## src/rtl/mem_port_arbiter_pkg.sv

```systemverilog
// Shared constants and state type for the instruction/data memory port arbiter.
package mem_port_arbiter_pkg;

  localparam int unsigned ArbMaxStreak = 4;
  localparam int unsigned ArbStreakW   = 3;
  localparam int unsigned MemWordAw    = 10;

  typedef enum logic [1:0] {
    StIdle   = 2'd0,
    StSetup  = 2'd1,
    StAccess = 2'd2,
    StResp   = 2'd3
  } arb_state_e;

endpackage

```

## src/rtl/mem_arb_select.sv

```systemverilog
// Combinational grant: D is preferred unless I has waited through MAX_STREAK D grants.
module mem_arb_select
  import mem_port_arbiter_pkg::*;
#(
  parameter int unsigned MAX_STREAK = ArbMaxStreak,
  parameter int unsigned STREAK_W   = ArbStreakW
) (
  input  logic                i_ireq,
  input  logic                i_dreq,
  input  logic [STREAK_W-1:0] i_streak,
  output logic                o_gnt_d,
  output logic                o_gnt_i
);

  localparam logic [STREAK_W-1:0] LpMax = STREAK_W'(MAX_STREAK);

  logic w_force_i;

  always_comb begin
    w_force_i = i_ireq && (i_streak == LpMax);
    o_gnt_d   = i_dreq && !w_force_i;
    o_gnt_i   = i_ireq && !o_gnt_d;
  end

endmodule

```

## src/rtl/mem_port_arbiter.sv

```systemverilog
// Single-port memory arbiter: fixed IDLE/SETUP/ACCESS/RESP sequence per access,
// one strobe per access, registered read data and done pulses.
module mem_port_arbiter
  import mem_port_arbiter_pkg::*;
#(
  parameter int unsigned MAX_STREAK = ArbMaxStreak,
  parameter int unsigned STREAK_W   = ArbStreakW
) (
  input  logic        clock,
  input  logic        reset,
  input  logic        i_req,
  input  logic [31:0] i_addr,
  output logic        i_done,
  output logic [31:0] i_rdata,
  input  logic        d_req,
  input  logic        d_we,
  input  logic [31:0] d_addr,
  input  logic [31:0] d_wdata,
  output logic        d_done,
  output logic [31:0] d_rdata,
  output logic        addr_err,
  output logic        mem_ren,
  output logic        mem_wen,
  output logic [31:0] mem_addr,
  output logic [31:0] mem_din,
  input  logic [31:0] mem_dout
);

  localparam logic [STREAK_W-1:0] LpMax = STREAK_W'(MAX_STREAK);

  arb_state_e          r_state, w_state_next;
  logic                w_gnt_d, w_gnt_i, w_grant;
  logic [31:0]         w_sel_addr;
  logic                r_win_d, r_we, r_hi_addr;
  logic [31:0]         r_mem_addr, r_mem_din, r_i_rdata, r_d_rdata;
  logic [STREAK_W-1:0] r_streak;
  logic                r_i_done, r_d_done, r_addr_err;

  mem_arb_select #(
    .MAX_STREAK (MAX_STREAK),
    .STREAK_W   (STREAK_W)
  ) u_select (
    .i_ireq   (i_req),
    .i_dreq   (d_req),
    .i_streak (r_streak),
    .o_gnt_d  (w_gnt_d),
    .o_gnt_i  (w_gnt_i)
  );

  always_comb begin
    w_grant      = (r_state == StIdle) && (w_gnt_d || w_gnt_i);
    w_sel_addr   = w_gnt_d ? d_addr : i_addr;
    w_state_next = r_state;
    unique case (r_state)
      StIdle:   if (w_grant) w_state_next = StSetup;
      StSetup:  w_state_next = StAccess;
      StAccess: w_state_next = StResp;
      StResp:   w_state_next = StIdle;
    endcase
  end

  always_ff @(posedge clock or posedge reset) begin
    if (reset) r_state <= StIdle;
    else       r_state <= w_state_next;
  end

  always_ff @(posedge clock or posedge reset) begin
    if (reset) begin
      r_win_d    <= 1'b0;
      r_we       <= 1'b0;
      r_hi_addr  <= 1'b0;
      r_mem_addr <= '0;
      r_mem_din  <= '0;
      r_i_rdata  <= '0;
      r_d_rdata  <= '0;
      r_streak   <= '0;
      r_i_done   <= 1'b0;
      r_d_done   <= 1'b0;
      r_addr_err <= 1'b0;
    end else begin
      r_i_done   <= 1'b0;
      r_d_done   <= 1'b0;
      r_addr_err <= 1'b0;
      if (w_grant) begin
        r_win_d    <= w_gnt_d;
        r_we       <= w_gnt_d && d_we;
        // Memory only decodes the low word-address bits; high bits just flag an error.
        r_mem_addr <= {{(32 - MemWordAw){1'b0}}, w_sel_addr[MemWordAw-1:0]};
        r_hi_addr  <= |w_sel_addr[31:MemWordAw];
        r_mem_din  <= w_gnt_d ? d_wdata : 32'h0;
        if (w_gnt_d && i_req) r_streak <= (r_streak == LpMax) ? r_streak : r_streak + 1'b1;
        else                  r_streak <= '0;
      end
      if (r_state == StAccess) begin
        r_i_done   <= !r_win_d;
        r_d_done   <= r_win_d;
        r_addr_err <= r_hi_addr;
        if (!r_we) begin
          if (r_win_d) r_d_rdata <= mem_dout;
          else         r_i_rdata <= mem_dout;
        end
      end
    end
  end

  // Strobes decode straight from state so an async reset drops them immediately.
  assign mem_ren  = (r_state == StAccess) && !r_we;
  assign mem_wen  = (r_state == StAccess) && r_we;
  assign mem_addr = r_mem_addr;
  assign mem_din  = r_mem_din;
  assign i_done   = r_i_done;
  assign d_done   = r_d_done;
  assign i_rdata  = r_i_rdata;
  assign d_rdata  = r_d_rdata;
  assign addr_err = r_addr_err;

endmodule

```

## config.mk

```make
export PLATFORM = asap7
export DESIGN_NAME = mem_port_arbiter
export DESIGN_NICKNAME = d
export VERILOG_FILES = /design/src/rtl/mem_port_arbiter_pkg.sv /design/src/rtl/mem_arb_select.sv /design/src/rtl/mem_port_arbiter.sv
export SDC_FILE = /design/constraint.sdc
export NUM_CORES = 1
export LEC_CHECK = 0
export BUFFER_PORTS_ARGS = -buffer_cell BUFx2_ASAP7_75t_R
export CORE_ASPECT_RATIO = 1.75
export CORE_MARGIN = 0.5
export CORE_UTILIZATION = 45
export CORNER = TC
export DETAILED_ROUTE_END_ITERATION = 10
export GPL_TIMING_DRIVEN = 0
export MAX_ROUTING_LAYER = M5
export PLACE_DENSITY = 0.77
export SYNTH_ARGS = -nofsm -noshare
export SYNTH_HDL_FRONTEND = slang
export SYNTH_HIERARCHICAL = 1
export SYNTH_MINIMUM_KEEP_SIZE = 0
export SYNTH_SLANG_ARGS = --single-unit
```

## constraint.sdc

```tcl
# times in ps, capacitances in fF
create_clock -name clock -period 410 [get_ports clock]
set_input_delay 61.5 -clock clock [delete_from_list [all_inputs] [get_ports clock]]
set_output_delay 61.5 -clock clock [all_outputs]
set_load 0.5 [all_outputs]
```

After elaboration in Yosys (flattened, before gate mapping)
Cells that the tools add are included.
Widths: inputs -> output; s select.
- add/sub/neg operators: 1
- multiply operators: 0
- divide/modulo/power cells: 0
- magnitude comparators: 0
- equality and inequality tests: 6
- shift-type cells: 0
- mux-type cells: 9
- bitwise operators: 2
- reductions and logical operators: 18
- operator list (kind ; count):
    $mux 32 ; 2
    $reduce_or 22->1 ; 1
    $logic_and 1x1->1 ; 8
    $pmux 2 s4 ; 1
    $mux 3 ; 2
    $reduce_and 3->1 ; 2
    $eq 2x2->1 const B ; 2
    $logic_not 1->1 ; 4
    $ne 2x2->1 const B ; 2
    $add 3x1->3 const B ; 1
    $eq 3x3->1 const B ; 1
    $mux 1 ; 3
    $eq 2x1->1 const B ; 1
    $logic_not 2->1 ; 1
    $mux 2 ; 1
    $not 1->1 ; 2
    $reduce_and 2->1 ; 1
    $logic_or 1x1->1 ; 1
- bits in registers: 117
- latch bits: 0
- RAM bits: 0
- memory bits (read-only): 0
- output and inout port bits: 133
- word-level logic and storage cells: 48
- memories kept: 0

Longest topological paths before layout
Gate-level depths: netlist (run 1).
- word-level depth: 10
- gate-level depth with buffers: 8
- gate-level depth less buffers: 7

Hierarchy
The synthesis (run 1) kept the hierarchy.
- modules (own cells, without submodules) (module ; instances ; cells each ; area an instance (um2)):
    mem_port_arbiter ; 1 ; 534 ; 79.228
    mem_arb_select ; 1 ; 5 ; 0.467

Least setup slack after synthesis (run 1)
No wires, ideal clock.
- path type: reg-to-reg
- start point: register r_streak[0]
- end point: register r_mem_addr[0] (netlist: mem_addr[0])
- setup time: 25.8 ps
- arrival time: 266.3 ps
- slack: 117.9 ps
- cell stages (with the launch flop): 9
- buffers on the path: 2
- clock period less this slack: 292.1 ps
- path through: DFFASRHQNx1 > INVx1 > OR2x2 > OA21x2 > BUFx2 > BUFx2 > NAND2x1 > OA211x2 > AOI21x1
- longest elaborated chain between the ends: 8
- elaborated cells between the ends (all ways): 9
- those cells by class: eq/ne (1); mux (1); reduce/logical (7)
- ends and longest elaborated chain (item ; RTL line ; text):
    from (decl) ; mem_port_arbiter.sv:36 ; logic [STREAK_W-1:0] r_streak;
    from (signal assigned) ; mem_port_arbiter.sv:91 ; if (w_gnt_d && i_req) r_streak <= (r_streak == LpMax) ? r_streak : r_streak + 1'b1;
    $eq 3x3->1 * ; mem_arb_select.sv:20 ; w_force_i = i_ireq && (i_streak == LpMax);
    $logic_and 1x1->1 * ; mem_arb_select.sv:20 ;
    $logic_not 1->1 * ; mem_arb_select.sv:21 ; o_gnt_d = i_dreq && !w_force_i;
    $logic_and 1x1->1 * ; mem_arb_select.sv:21 ;
    net w_gnt_d ; mem_port_arbiter.sv:32 ; logic w_gnt_d, w_gnt_i, w_grant;
    $logic_not 1->1 ; mem_arb_select.sv:22 ; o_gnt_i = i_ireq && !o_gnt_d;
    $logic_and 1x1->1 ; mem_arb_select.sv:22 ;
    $logic_or 1x1->1 ; mem_port_arbiter.sv:51 ; w_grant = (r_state == StIdle) && (w_gnt_d || w_gnt_i);
    $logic_and 1x1->1 ; mem_port_arbiter.sv:51 ;
    to (signal assigned) ; mem_port_arbiter.sv:88 ; r_mem_addr <= {{(32 - MemWordAw){1'b0}}, w_sel_addr[MemWordAw-1:0]};
    to (decl) ; mem_port_arbiter.sv:35 ; logic [31:0] r_mem_addr, r_mem_din, r_i_rdata, r_d_rdata;
Mark *: on every way through the listed nets, which the timed path passes. The rest lies on a longest branch.
A chain may end at the register's enable or synchronous reset.

Worst setup path in the final report (run 1)
- start point: register r_streak[0]
- end point: register r_mem_din[21] (netlist: mem_din[21])
- longest elaborated chain between the ends: 8
- elaborated cells between the ends (all ways): 9
- those cells by class: eq/ne (1); mux (1); reduce/logical (7)
- ends and longest elaborated chain (item ; RTL line ; text):
    $eq 3x3->1 * ; mem_arb_select.sv:20 ;
    $logic_and 1x1->1 * ; mem_arb_select.sv:20 ;
    $logic_not 1->1 * ; mem_arb_select.sv:21 ;
    $logic_and 1x1->1 * ; mem_arb_select.sv:21 ;
    net w_gnt_d ; mem_port_arbiter.sv:32 ;
    $logic_not 1->1 ; mem_arb_select.sv:22 ;
    $logic_and 1x1->1 ; mem_arb_select.sv:22 ;
    $logic_or 1x1->1 ; mem_port_arbiter.sv:51 ;
    $logic_and 1x1->1 ; mem_port_arbiter.sv:51 ;
    to (signal assigned) ; mem_port_arbiter.sv:90 ; r_mem_din <= w_gnt_d ? d_wdata : 32'h0;
    to (decl) ; mem_port_arbiter.sv:35 ;
Marks and branches as above.

==> out/summary.log, run 1 <==
[outcome] outcome complete, no violations
[setup_path] Slowest cell on crit path DFFASRHQNx1_ASAP7_75t_R
[timing] post-route worst setup slack 82.9 ps
[setup_path] critical path fanouts, max 10
[setup_path] CP Class flop to flop
[clock_network] # Post-CTS Setup Buffers 0
[global_route] via count of the first global-routing pass 6,089
[routing] Final Routed Wirelength 1.86 mm
[power] clock network fraction of design power 20.8%
[clock_network] maximum number of buffers from clock root to sink 2
[power] total leakage power 83.3 nW
[clock_network] clock input transition at the sequential cells of the worst setup and hold paths 14 ps
[global_route] wire length of the first global-routing pass 2.84 mm
[setup_path] slack of the worst reg-to-reg path 83 ps
[clock_network] worst skew pair latency 82 ps
[synthesis] most frequently used cell type in the post-synthesis netlist INVx1_ASAP7_75t_R
[setup_path] Critical Path Most Common Cell BUFx2_ASAP7_75t_R
[power] part of the power in registers 36.7%
[routing] DR iter-0 viols 140
[placed_design] Routability Congestion 0.639
[global_route] maximum number of pins on one net before global-route repair 46
[run] max-capacitance violation count 0
[worst_hold_path] worst hold path depth 2
[setup_path] number of cells on the critical path 7
[timing] Setup Skew 4.60 ps
[clock_network] number of H-tree levels 4
[setup_path] CP Launch Type flop
[die] number of placement rows 65
[clock_network] clock tree root driver cell BUFx4_ASAP7_75t_R
[setup_path] Reg2Reg Depth 7
[routing] WL per Instance 1.65 um
[synthesis] fraction of the yosys area taken by sequential cells 55.7%
[die] chip height 18.6 um
[setup_path] Critical Path RT 472 ps
[synthesis] number of warning messages in the yosys log 33
[clock_network] CTS tree done
[power] internal power component 1.29 mW
[timing] relative max-transition margin 61.4%
[timing] count of endpoints failing setup in the final report 0
[global_route] All-Layer GR Usage 14.2%
[global_route] overflow left after global routing 0
[routing] post-detailed-route DRC marker count 0
[timing] Least-Margin Pin Slew 124 ps
[power] Power Density 15,900 mW/mm2
[timing] time the worst path needs with I/O delays and setup 327 ps
[finish] ratio of cells with drive above 1 in the final layout 46.1%
[finish] post-synthesis to final-layout area growth 46.0%
[power] switching fraction of total power 30.6%
[die] number of top-level design ports 266
[synthesis] Async SR Flop Fraction 100%
[placed_design] Port Buffer Count 243
[routing] number of nets with antenna violations after detailed routing 0
[die] Die Area 206 um2
[die] initial core utilization 45.5%
[setup_path] largest stage delay on the critical path 68 ps
[clock_network] cts bufs inserted 17
[synthesis] distinct cell type count of the synthesized netlist 30
[timing] worst slack on hold paths 4.74 ps
[power] Psw 0.566 mW
[worst_hold_path] worst hold path class primary input to flop
[routing] routed wire length on M4 188 um
[timing] Final Hold Fails 0
[synthesis] Primary FF master, synth DFFASRHQNx1_ASAP7_75t_R
[routing] first drt pass iteration count 3
[setup_path] top cell family by delay on the critical path buffers and inverters
[finish] Net count, final 1,116
[synthesis] Netlist Area Pre-Place 79.7 um2
[die] total core area 175 um2
[setup_path] count of buffering cells on the critical path with inverters included 4
[setup_path] data arrival time of the worst path 389 ps
[timing] Final Slew Violations 0
[synthesis] largest cells by area after synthesis DFFASRHQNx1_ASAP7_75t_R 56%, OA21x2_ASAP7_75t_R 8.6%, NAND2x1_ASAP7_75t_R 8.2%, INVx1_ASAP7_75t_R 7.1%, AO32x1_ASAP7_75t_R 5.1%
[setup_path] CP Capture Type flop
[power] Comb power frac 42.5%
[timing] achievable clock frequency 3.06 GHz
[synthesis] dominant cell type by area after synthesis DFFASRHQNx1_ASAP7_75t_R
[routing] detailed-routed wire length on M3 1.01 mm
[timing] setup repair after global routing missed its margin no
[synthesis] synthesized area per cell 0.148 um2
[synthesis] number of instances in the synthesized netlist 539
[placed_design] post-placement worst setup slack 87.0 ps
[routing] M2 Wirelength 565 um
[die] overall die width 11.1 um
[synthesis] leading cell types by count after synthesis 129 x INVx1_ASAP7_75t_R, 117 x DFFASRHQNx1_ASAP7_75t_R, 75 x NAND2x1_ASAP7_75t_R
[routing] Vias 6,326
[finish] number of antenna repair diodes 0
[synthesis] register bit count reported by yosys 117
[timing] share of the clock period used by the worst path after layout 79.8%
[power] largest voltage drop on the vdd net 0.00702 V
[routing] vias per cell 5.63
[synthesis] area fraction of the dominant cell type after synthesis 55.7%
[clock_network] CTS Sinks 117
[setup_path] cells along the critical path INVx1, OR2x2, OA21x2, BUFx2, BUFx2, BUFx2, AO32x1
[placed_design] Final HPWL DP 1.45 mm
==> power by group through the flow <==
| stage | clock network [mW] | logic [mW] | registers, mW |
|---|---|---|---|
| after CTS | 0.389 | 0.785 | 0.681 |
| after global placement | 0 | 0.772 | 0.688 |
| final | 0.385 | 0.788 | 0.680 |
| after global routing | 0.399 | 0.830 | 0.690 |
| after floorplan | 0 | 0.532 | 0.677 |
| after detailed placement | 0 | 0.781 | 0.688 |
==> cell type report <==
cell class | instances | area (um2)
inverter | 130 | 5.74
buffer | 53 | 5.50
timing repair buffer | 288 | 21.6
fill | 896 | 59.0
multi-input combinational | 237 | 24.0
tie | 139 | 6.08
clock buffer | 28 | 5.18
tap | 130 | 3.79
clock inverter | 1 | 0.0729
sequential | 117 | 44.4
==> final timing paths <==
path	from	end
worst max-delay path	r_streak[0]	mem_din[21]
max in group asynchronous	reset	d_rdata[27]
worst min register to register	mem_addr[2]	mem_addr[2]
worst min-delay path	mem_dout[15]	i_rdata[15]
min in group asynchronous	reset	mem_din[8]
worst max register to register	r_streak[0]	mem_din[21]
==> cells by family after synthesis <==
group,Yosys count,share of synthesized area [%]
buf+inv,183,14.1
compound gates,131,18.1
flops,117,55.7
simple gates,105,11.9
other cells,2,0.110
xor+xnor,1,0.201
==> sequential cells by signal, summed over array words and instances, names as in the netlist <==
name,count
r_win_d,1
addr_err,1
r_streak,3
i_rdata,32
d_done,1
r_we,1
r_hi_addr,1
r_state,2
mem_addr,10
mem_din,32
i_done,1
d_rdata,32
==> what timing repair did <==
item,4_1_cts,5_1_grt
hold buffers,0,43
gates resized for setup,0,0
endpoints found under the hold margin,0,48
==> stage by stage <==
stage          power [mW]  area [um2]  TNS, ps  utilization, %  cells
4_1_cts              1.86         113        0            64.6   1080
5_1_grt              1.92         116        0            66.4   1123
3_3_place_gp         1.46         107    -7249            61.1   1049
2_1_floorplan        1.21        85.7        0               -    676
6_report             1.85         116        0            66.4   1123
3_5_place_dp         1.47         108        0            61.6   1051
==> metal layers <==
layer / global-route usage (%) / share of wire [%] / vias to the layer above
M1: - / - / 2451
M2: 19.7 / 30 / 3297
M3: 24.3 / 55 / 463
M4: 4.69 / 10 / 115
M5: 4.39 / 4.8 / 0
M6: - / 0 / 0
M7: - / 0 / -
==> cells in the final DEF, fill, tap and decap left out, types with 19 or more instances in the layout <==
master and n:
NAND2x1_ASAP7_75t_R 75, INVx1_ASAP7_75t_R 128, AO32x1_ASAP7_75t_R 35, BUFx2_ASAP7_75t_R 325, DFFASRHQNx1_ASAP7_75t_R 117, TIEHIx1_ASAP7_75t_R 117, TIELOx1_ASAP7_75t_R 22, BUFx10_ASAP7_75t_R 19
OA21x2_ASAP7_75t_R 67
(Power assumes the default switching activity.)
==> inputs of run 2 (changes only) <==
--- a/config.mk
+++ b/config.mk
@@ -13,7 +13,7 @@
 export DETAILED_ROUTE_END_ITERATION = 10
 export GPL_TIMING_DRIVEN = 0
 export MAX_ROUTING_LAYER = M5
-export PLACE_DENSITY = 0.77
+export PLACE_DENSITY = 0.8
 export SYNTH_ARGS = -nofsm -noshare
 export SYNTH_HDL_FRONTEND = slang
 export SYNTH_HIERARCHICAL = 1
==> constraint.sdc (replaced) <==
# times in ps, capacitances in fF
create_clock -name clock -period 265 [get_ports clock]
set_input_delay 39.75 -clock clock [delete_from_list [all_inputs] [get_ports clock]]
set_output_delay 39.75 -clock clock [all_outputs]
set_load 0.5 [all_outputs]
==> run 2 against run 1 <==
  * The flow now finishes with violations (setup timing)
  * Core utilization up 5.3 points
  * Count of clock-buffer cells in the layout down 3
  * Wire length up 8.7%
  * Die area unchanged
  * Critical path depth up 1
  * Sequential share of layout area down 2.8 points
  * Sequential power up 54%
  * Flip-flop and latch count unchanged
  * Power up 57%
  * Design area up 7.9%
  * Highest routed layer unchanged
==> out/summary.log, run 2 (same netlist as run 1, synthesis figures left out) <==
[finish] ratio of cells with drive above 1 in the final layout 52.4% [+6.3 points]
[placed_design] Placed Instances 1,052 [+0.095%]
[placed_design] Port Buffer Count 243 [unchanged]
[setup_path] CP Launch Type flop
[clock_network] maximum number of buffers from clock root to sink 2 [unchanged]
[global_route] via count of the first global-routing pass 7,196 [+18%]
[run] max-capacitance violation count 0 [unchanged]
[timing] achievable clock frequency 3.63 GHz [+19%]
[outcome] violated checks setup timing
[power] clock network fraction of design power 19.1% [-1.7 points]
[routing] post-detailed-route DRC marker count 0 [unchanged]
[die] chip height 18.6 um [unchanged]
[placed_design] Routability Congestion 0.611 [-4.4%]
[power] Comb power frac 44.6% [+2.1 points]
[power] largest voltage drop on the vdd net 0.00995 V [+42%]
[worst_hold_path] worst hold path class primary input to flop
[clock_network] cts bufs inserted 17 [unchanged]
[global_route] overflow left after global routing 0 [unchanged]
[power] Power Density 23,100 mW/mm2 [+45%]
[routing] first drt pass iteration count 4 [+1]
[setup_path] CP Class flop to flop
[die] number of top-level design ports 266 [unchanged]
[clock_network] CTS tree done
[placed_design] Final HPWL DP 1.45 mm [about the same]
[power] internal power component 1.98 mW [+54%]
[outcome] outcome finished with violations
[power] total leakage power 92.9 nW [+12%]
[die] overall die width 11.1 um [unchanged]
[clock_network] number of H-tree levels 4 [unchanged]
[routing] vias per cell 5.70 [+1.1%]
[finish] most common cell after layout, fill and taps aside BUFx2_ASAP7_75t_R
[routing] number of nets with antenna violations after detailed routing 0 [unchanged]
[power] switching fraction of total power 31.6% [+1.0 points]
[timing] setup repair after global routing missed its margin yes
[clock_network] clock tree root driver cell BUFx4_ASAP7_75t_R
[finish] utilization after layout 71.6% [+5.3 points]
[routing] M2 Wirelength 565 um [unchanged]
[clock_network] clock input transition at the sequential cells of the worst setup and hold paths 16 ps [+2 ps]
[die] Die Area 206 um2 [unchanged]
[timing] share of the clock period used by the worst path after layout 104% [+24 points]
[timing] time the worst path needs with I/O delays and setup 276 ps [-51.6 ps]
[global_route] maximum number of pins on one net before global-route repair 33 [-28%]
[timing] Final Slew Violations 0 [unchanged]
[timing] relative max-transition margin 67.4% [+6.0 points]
[finish] Net count, final 1,235 [+11%]
[finish] post-synthesis to final-layout area growth 57.6%
[finish] final standard cell area without fillers 126 um2 [+7.9%]
[finish] final instance count without filler cells 1,245 [+11%]
[die] initial core utilization 45.5% [unchanged]
[timing] Final Hold Fails 0 [unchanged]
[setup_path] Critical Path RT 326 ps [-145 ps]
[power] Tot Pwr 2.90 mW [+57%]
[global_route] All-Layer GR Usage 16.0% [+1.8 points]
[routing] Final Routed Wirelength 2.02 mm [+8.7%]
[clock_network] worst skew pair latency 83 ps [about the same]
[die] number of placement rows 65 [unchanged]
[routing] WL per Instance 1.62 um [-1.9%]
[routing] routed wire length on M4 212 um [+13%]
[routing] DR iter-0 viols 134 [-4.3%]
[power] part of the power in registers 36.3% [-0.4 points]
[routing] detailed-routed wire length on M3 1.12 mm [+11%]
[setup_path] CP Capture Type flop
[clock_network] CTS Sinks 117 [unchanged]
[setup_path] data arrival time of the worst path 337 ps [-52 ps]
[finish] number of antenna repair diodes 0 [unchanged]
[finish] highest-count cells in the layout ignoring fill and taps 431 x BUFx2_ASAP7_75t_R, 124 x INVx1_ASAP7_75t_R, 117 x DFFASRHQNx1_ASAP7_75t_R, 117 x TIEHIx1_ASAP7_75t_R, 75 x NAND2x1_ASAP7_75t_R
[setup_path] critical path fanouts, max 10 [unchanged]
[global_route] wire length of the first global-routing pass 3.25 mm [+14%]
[routing] Vias 7,091 [+12%]
[die] total core area 175 um2 [unchanged]
[timing] Setup Skew 5.89 ps [+1.30 ps]
[timing] Least-Margin Pin Slew 104 ps [-19.2 ps]
[power] Psw 0.916 mW [+62%]
[placed_design] DP Area 109 um2 [+0.51%]
[timing] count of endpoints failing setup in the final report 43 [+43]
[timing] worst slack on hold paths 6.62 ps [+1.88 ps]
[timing] post-route worst setup slack -10.5 ps [-93.4 ps]
==> run 2: area by class of cell <==
cell class / count / area (um2)
plain buffers: 53 / 6.08
clock buffers: 25 / 4.34
clock inverters: 7 / 0.525
fillers: 791 / 49.7
inverters: 130 / 5.80
multi-input cells: 237 / 24.0
flip-flops and latches: 117 / 44.4
well taps: 130 / 3.79
tie cells: 139 / 6.08
repair buffers: 407 / 30.6
==> run 2: final timing paths <==
check	from	end	slack (ps)	cells past startpoint
max in group asynchronous	reset	d_rdata[17]	143	6
hold / removal	i_req	r_streak[1]	7	3
min in group asynchronous	reset	mem_din[0]	10	4
hold reg to reg	mem_addr[9]	mem_addr[9]	58	1
setup / recovery	r_streak[1]	mem_din[2]	-11	8
setup reg to reg	r_streak[1]	mem_din[2]	-11	8
==> run 2: critical path, stage by stage (launching register included) <==
cell and delay, ps:
DFFASRHQNx1_ASAP7_75t_R 64, INVx2_ASAP7_75t_R 16, OR2x2_ASAP7_75t_R 27, OA21x2_ASAP7_75t_R 27, BUFx6f_ASAP7_75t_R 22, OAI21x1_ASAP7_75t_R 22, BUFx6f_ASAP7_75t_R 27, BUFx12f_ASAP7_75t_R 18
AO32x1_ASAP7_75t_R 25
==> run 2: timing repair <==
action | in CTS | in global routing
gates cloned | 1 | 0
hold buffers | 153 | 0
pin swaps | 5 | 7
setup endpoints to repair | 49 | 46
gates resized for setup | 8 | 1
setup buffers | 7 | 0
endpoints found under the hold margin | 135 | 0
==> run 2: power by group through the flow <==
stage / Clock, mW / Sequential [mW] / Combinational (mW)
3_5_place_dp: 0 / 1.06 / 1.22
5_1_grt: 0.574 / 1.07 / 1.35
3_3_place_gp: 0 / 1.06 / 1.20
2_1_floorplan: 0 / 1.05 / 0.831
4_1_cts: 0.557 / 1.05 / 1.29
6_report: 0.554 / 1.05 / 1.29
==> run 2: metal layers <==
| layer | global-route usage, % | up-vias | part of all wire [%] |
|---|---|---|---|
| M1 | - | 2692 | - |
| M2 | 22.0 | 3672 | 28 |
| M3 | 28.5 | 585 | 56 |
| M4 | 3.89 | 142 | 11 |
| M5 | 5.00 | 0 | 5.8 |
| M6 | - | 0 | 0 |
| M7 | - | - | 0 |
==> run 2: stage by stage <==
stage | setup slack (ps) | setup TNS [ps]
floorplan | 0.810 | 0
global placement | -20.9 | -640
detailed placement | -27.2 | -779
CTS | -7.32 | -182
global route | -15.3 | -525
finish | -10.5 | -309
==> inputs of run 3 (changes only) <==
--- a/config.mk
+++ b/config.mk
@@ -13,9 +13,7 @@
 export DETAILED_ROUTE_END_ITERATION = 10
 export GPL_TIMING_DRIVEN = 0
 export MAX_ROUTING_LAYER = M5
-export PLACE_DENSITY = 0.8
+export PLACE_DENSITY = 0.79
 export SYNTH_ARGS = -nofsm -noshare
 export SYNTH_HDL_FRONTEND = slang
-export SYNTH_HIERARCHICAL = 1
-export SYNTH_MINIMUM_KEEP_SIZE = 0
 export SYNTH_SLANG_ARGS = --single-unit
==> run 3 against run 2 <==
  * The flow now finishes without violations
  * Clock skew fell by 1.1 ps
  * Maximum frequency rose by 7.4%
  * Non-clock buffer count fell by 2
  * First-iteration DRC count fell by 22%
  * Register-to-register slack improved by 19 ps
  * Final cell count fell by 0.40%
  * Worst setup slack improved by 19 ps
  * Die area rose by 1.7%
  * Worst hold slack improved by 2.3 ps
==> out/summary.log, run 3 <==
[timing] achievable clock frequency 3.90 GHz [+7.4%]
[routing] Final Routed Wirelength 2.01 mm [-0.15%]
[synthesis] fraction of the yosys area taken by sequential cells 54.6% [-1.0 points]
[timing] count of endpoints failing setup in the final report 0 [-100%]
[die] Die Area 209 um2 [+1.7%]
[setup_path] Worst Setup EP mem_addr[5]
[global_route] maximum number of pins on one net before global-route repair 44 [+33%]
[finish] number of filler instances in the final layout 782 [-1.1%]
[setup_path] data arrival time of the worst path 319 ps [-18 ps]
[die] total core area 177 um2 [+1.1%]
[setup_path] top cell family by delay on the critical path buffers and inverters
[die] initial core utilization 45.8% [+0.35 points]
[synthesis] area fraction of the dominant cell type after synthesis 54.6% [-1.0 points]
[clock_network] worst skew pair latency 82 ps [about the same]
[routing] first drt pass iteration count 3 [-1]
[finish] area of combinational cells with multiple inputs 25.8 um2 [+7.2%]
[finish] most common cell after layout, fill and taps aside BUFx2_ASAP7_75t_R
[outcome] outcome complete, no violations
[placed_design] Final HPWL DP 1.44 mm [-0.38%]
[setup_path] Slowest cell on crit path DFFASRHQNx1_ASAP7_75t_R
[timing] Final Hold Fails 0 [unchanged]
[synthesis] largest cells by area after synthesis DFFASRHQNx1_ASAP7_75t_R 55%, OA21x2_ASAP7_75t_R 8.3%, NAND2x1_ASAP7_75t_R 8.1%, INVx1_ASAP7_75t_R 6.4%, AO32x1_ASAP7_75t_R 5.0%
[setup_path] cells along the critical path BUFx3, AND2x4, OAI21x1, BUFx6f, BUFx4f, OA31x2
[synthesis] number of instances in the synthesized netlist 536 [-0.56%]
[synthesis] dominant cell type by area after synthesis DFFASRHQNx1_ASAP7_75t_R
[power] Power Density 23,000 mW/mm2 [-0.35%]
[clock_network] CTS Sinks 117 [unchanged]
[synthesis] Primary FF master, synth DFFASRHQNx1_ASAP7_75t_R
[finish] ratio of cells with drive above 1 in the final layout 54.1% [+1.8 points]
[synthesis] leading cell types by count after synthesis 118 x INVx1_ASAP7_75t_R, 117 x DFFASRHQNx1_ASAP7_75t_R, 75 x NAND2x1_ASAP7_75t_R
[placed_design] Placed Instances 1,047 [-0.48%]
[die] number of top-level design ports 266 [unchanged]
[setup_path] count of buffering cells on the critical path with inverters included 3 [-1]
[routing] routed wire length on M4 176 um [-17%]
[setup_path] number of cells on the critical path 6 [-2]
[worst_hold_path] worst hold path class primary input to flop
[setup_path] slack of the worst reg-to-reg path 8 ps [+19 ps]
[global_route] via count of the first global-routing pass 7,166 [-0.42%]
[routing] detailed-routed wire length on M3 1.11 mm [-1.2%]
[setup_path] CP Class flop to flop
[finish] final instance count without filler cells 1,240 [-0.40%]
[global_route] wire length of the first global-routing pass 3.24 mm [-0.15%]
[timing] worst slack on hold paths 8.93 ps [+2.31 ps]
[power] total leakage power 92.4 nW [-0.63%]
[routing] vias per cell 5.64 [-0.98%]
[routing] Vias 6,993 [-1.4%]
[clock_network] clock tree root driver cell BUFx4_ASAP7_75t_R
[routing] WL per Instance 1.62 um [+0.25%]
[clock_network] cts bufs inserted 17 [unchanged]
[setup_path] worst flop-to-flop path startpoint r_state[1]
[clock_network] CTS tree done
[routing] post-detailed-route DRC marker count 0 [unchanged]
[setup_path] largest stage delay on the critical path 67 ps [+3 ps]
[routing] M2 Wirelength 626 um [+11%]
[timing] share of the clock period used by the worst path after layout 96.8% [-7.2 points]
[global_route] overflow left after global routing 0 [unchanged]
[synthesis] most frequently used cell type in the post-synthesis netlist INVx1_ASAP7_75t_R
[synthesis] synthesized area per cell 0.151 um2 [+2.4%]
[timing] Least-Margin Pin Slew 113 ps [+8.26 ps]
[synthesis] register bit count reported by yosys 117 [unchanged]
[synthesis] Async SR Flop Fraction 100% [unchanged]
[finish] highest-count cells in the layout ignoring fill and taps 428 x BUFx2_ASAP7_75t_R, 117 x DFFASRHQNx1_ASAP7_75t_R, 117 x TIEHIx1_ASAP7_75t_R, 116 x INVx1_ASAP7_75t_R, 75 x NAND2x1_ASAP7_75t_R
[clock_network] clock input transition at the sequential cells of the worst setup and hold paths 14 ps [about the same]
[setup_path] capture instance of the worst register-to-register path mem_addr[5]
[finish] number of antenna repair diodes 0 [unchanged]
[clock_network] number of H-tree levels 4 [unchanged]
[die] overall die width 11.2 um [+0.84%]
[setup_path] CP Launch Type flop
[timing] relative max-transition margin 64.8% [-2.6 points]
[setup_path] Critical Path RT 327 ps [about the same]
[die] chip height 18.8 um [+0.88%]
[placed_design] Port Buffer Count 242 [-0.41%]
[finish] Net count, final 1,230 [-0.40%]
[run] max-capacitance violation count 0 [unchanged]
[global_route] All-Layer GR Usage 15.7% [-0.28 points]
[synthesis] distinct cell type count of the synthesized netlist 26 [-13%]
[timing] Setup Skew 4.78 ps [-1.11 ps]
[routing] DR iter-0 viols 105 [-22%]
[worst_hold_path] hold path startpoint d_req
[synthesis] Netlist Area Pre-Place 81.2 um2 [+1.8%]
[setup_path] critical path fanouts, max 10 [unchanged]
[setup_path] launching instance or port of the critical path r_state[1]
[timing] Final Slew Violations 0 [unchanged]
[die] number of placement rows 65 [unchanged]
[placed_design] Routability Congestion 0.653 [+6.9%]
[power] largest voltage drop on the vdd net 0.00970 V [-2.5%]
[setup_path] CP Capture Type flop
[clock_network] maximum number of buffers from clock root to sink 2 [unchanged]
[routing] number of nets with antenna violations after detailed routing 0 [unchanged]
[finish] post-synthesis to final-layout area growth 55.7%
[synthesis] number of warning messages in the yosys log 1 [-97%]
[setup_path] Reg2Reg Depth 6 [-2]
[timing] time the worst path needs with I/O delays and setup 257 ps [-19.0 ps]
[finish] sequential cell area 44.4 um2 [unchanged]
-- run 3: power breakdown --
| part | leakage, nW | switching, mW | internal [mW] |
|---|---|---|---|
| Clock | 7.20 | 0.229 | 0.343 |
| Sequential | 21.0 | 0.153 | 0.885 |
| Combinational | 64.2 | 0.540 | 0.757 |
-- run 3: worst min path at each step --
stage	to	slack, ps	depth (start not counted)
floorplan	mem_din[0]	50	1
global placement	addr_err	65	2
detailed placement	addr_err	66	2
CTS	r_streak[2]	1	3
global route	r_streak[2]	5	3
finish	r_streak[2]	9	3
-- run 3: layout make-up --
class | count | area share, %
clock inverters | 10 | 0.658
multi-input cells | 245 | 20.4
inverters | 119 | 4.18
repair buffers | 405 | 24.0
flip-flops and latches | 117 | 35.1
plain buffers | 53 | 4.52
clock buffers | 22 | 3.35
well taps | 130 | 3.00
tie cells | 139 | 4.81
-- run 3: what timing repair did --
| item | in CTS | in global routing |
|---|---|---|
| hold endpoints to repair | 139 | 1 |
| hold buffers | 154 | 1 |
| endpoints found under the setup margin | 2 | 12 |
| resized for setup | 1 | 0 |
| setup buffers | 1 | 5 |
-- run 3: routing by layer --
metal,GRT usage (%),vias to the layer above,part of all wire [%]
M1,-,2674,-
M2,23.1,3673,31
M3,27.6,514,55
M4,3.39,132,8.7
M5,4.21,0,5.0
M6,-,0,0
M7,-,-,0
-- run 3: cell families (layout without fill, tap and decap cells) --
| group | Yosys count | count (layout) | synth area share, % |
|---|---|---|---|
| other | 2 | 139 | 0.108 |
| DFF | 117 | 117 | 54.6 |
| and+or+nand+nor | 127 | 127 | 14.1 |
| xor gates and xnor gates | 1 | 1 | 0.198 |
| buffers and inverters | 172 | 609 | 13.5 |
| AOI/OAI and AO/OA | 117 | 117 | 17.5 |
-- run 3: metrics by stage --
stage / instance area [um2] / power [mW] / TNS (ps) / utilization [%] / setup slack (ps)
3_3_place_gp: 109 / 2.26 / 0 / 61.3 / 8.95
5_1_grt: 126 / 3.01 / -1.27 / 71.3 / -1.27
4_1_cts: 126 / 2.89 / 0 / 71.0 / 8.43
3_5_place_dp: 109 / 2.28 / 0 / 61.8 / 20.4
2_1_floorplan: 87.2 / 1.88 / 0 / - / 38.4
6_report: 126 / 2.91 / 0 / 71.3 / 8.46
-- run 3: worst reg2reg max path: stages (launching register included) --
cell and delay (ps):
DFFASRHQNx1_ASAP7_75t_R 67, BUFx3_ASAP7_75t_R 30, AND2x4_ASAP7_75t_R 28, OAI21x1_ASAP7_75t_R 18, BUFx6f_ASAP7_75t_R 28, BUFx4f_ASAP7_75t_R 31
OA31x2_ASAP7_75t_R 35
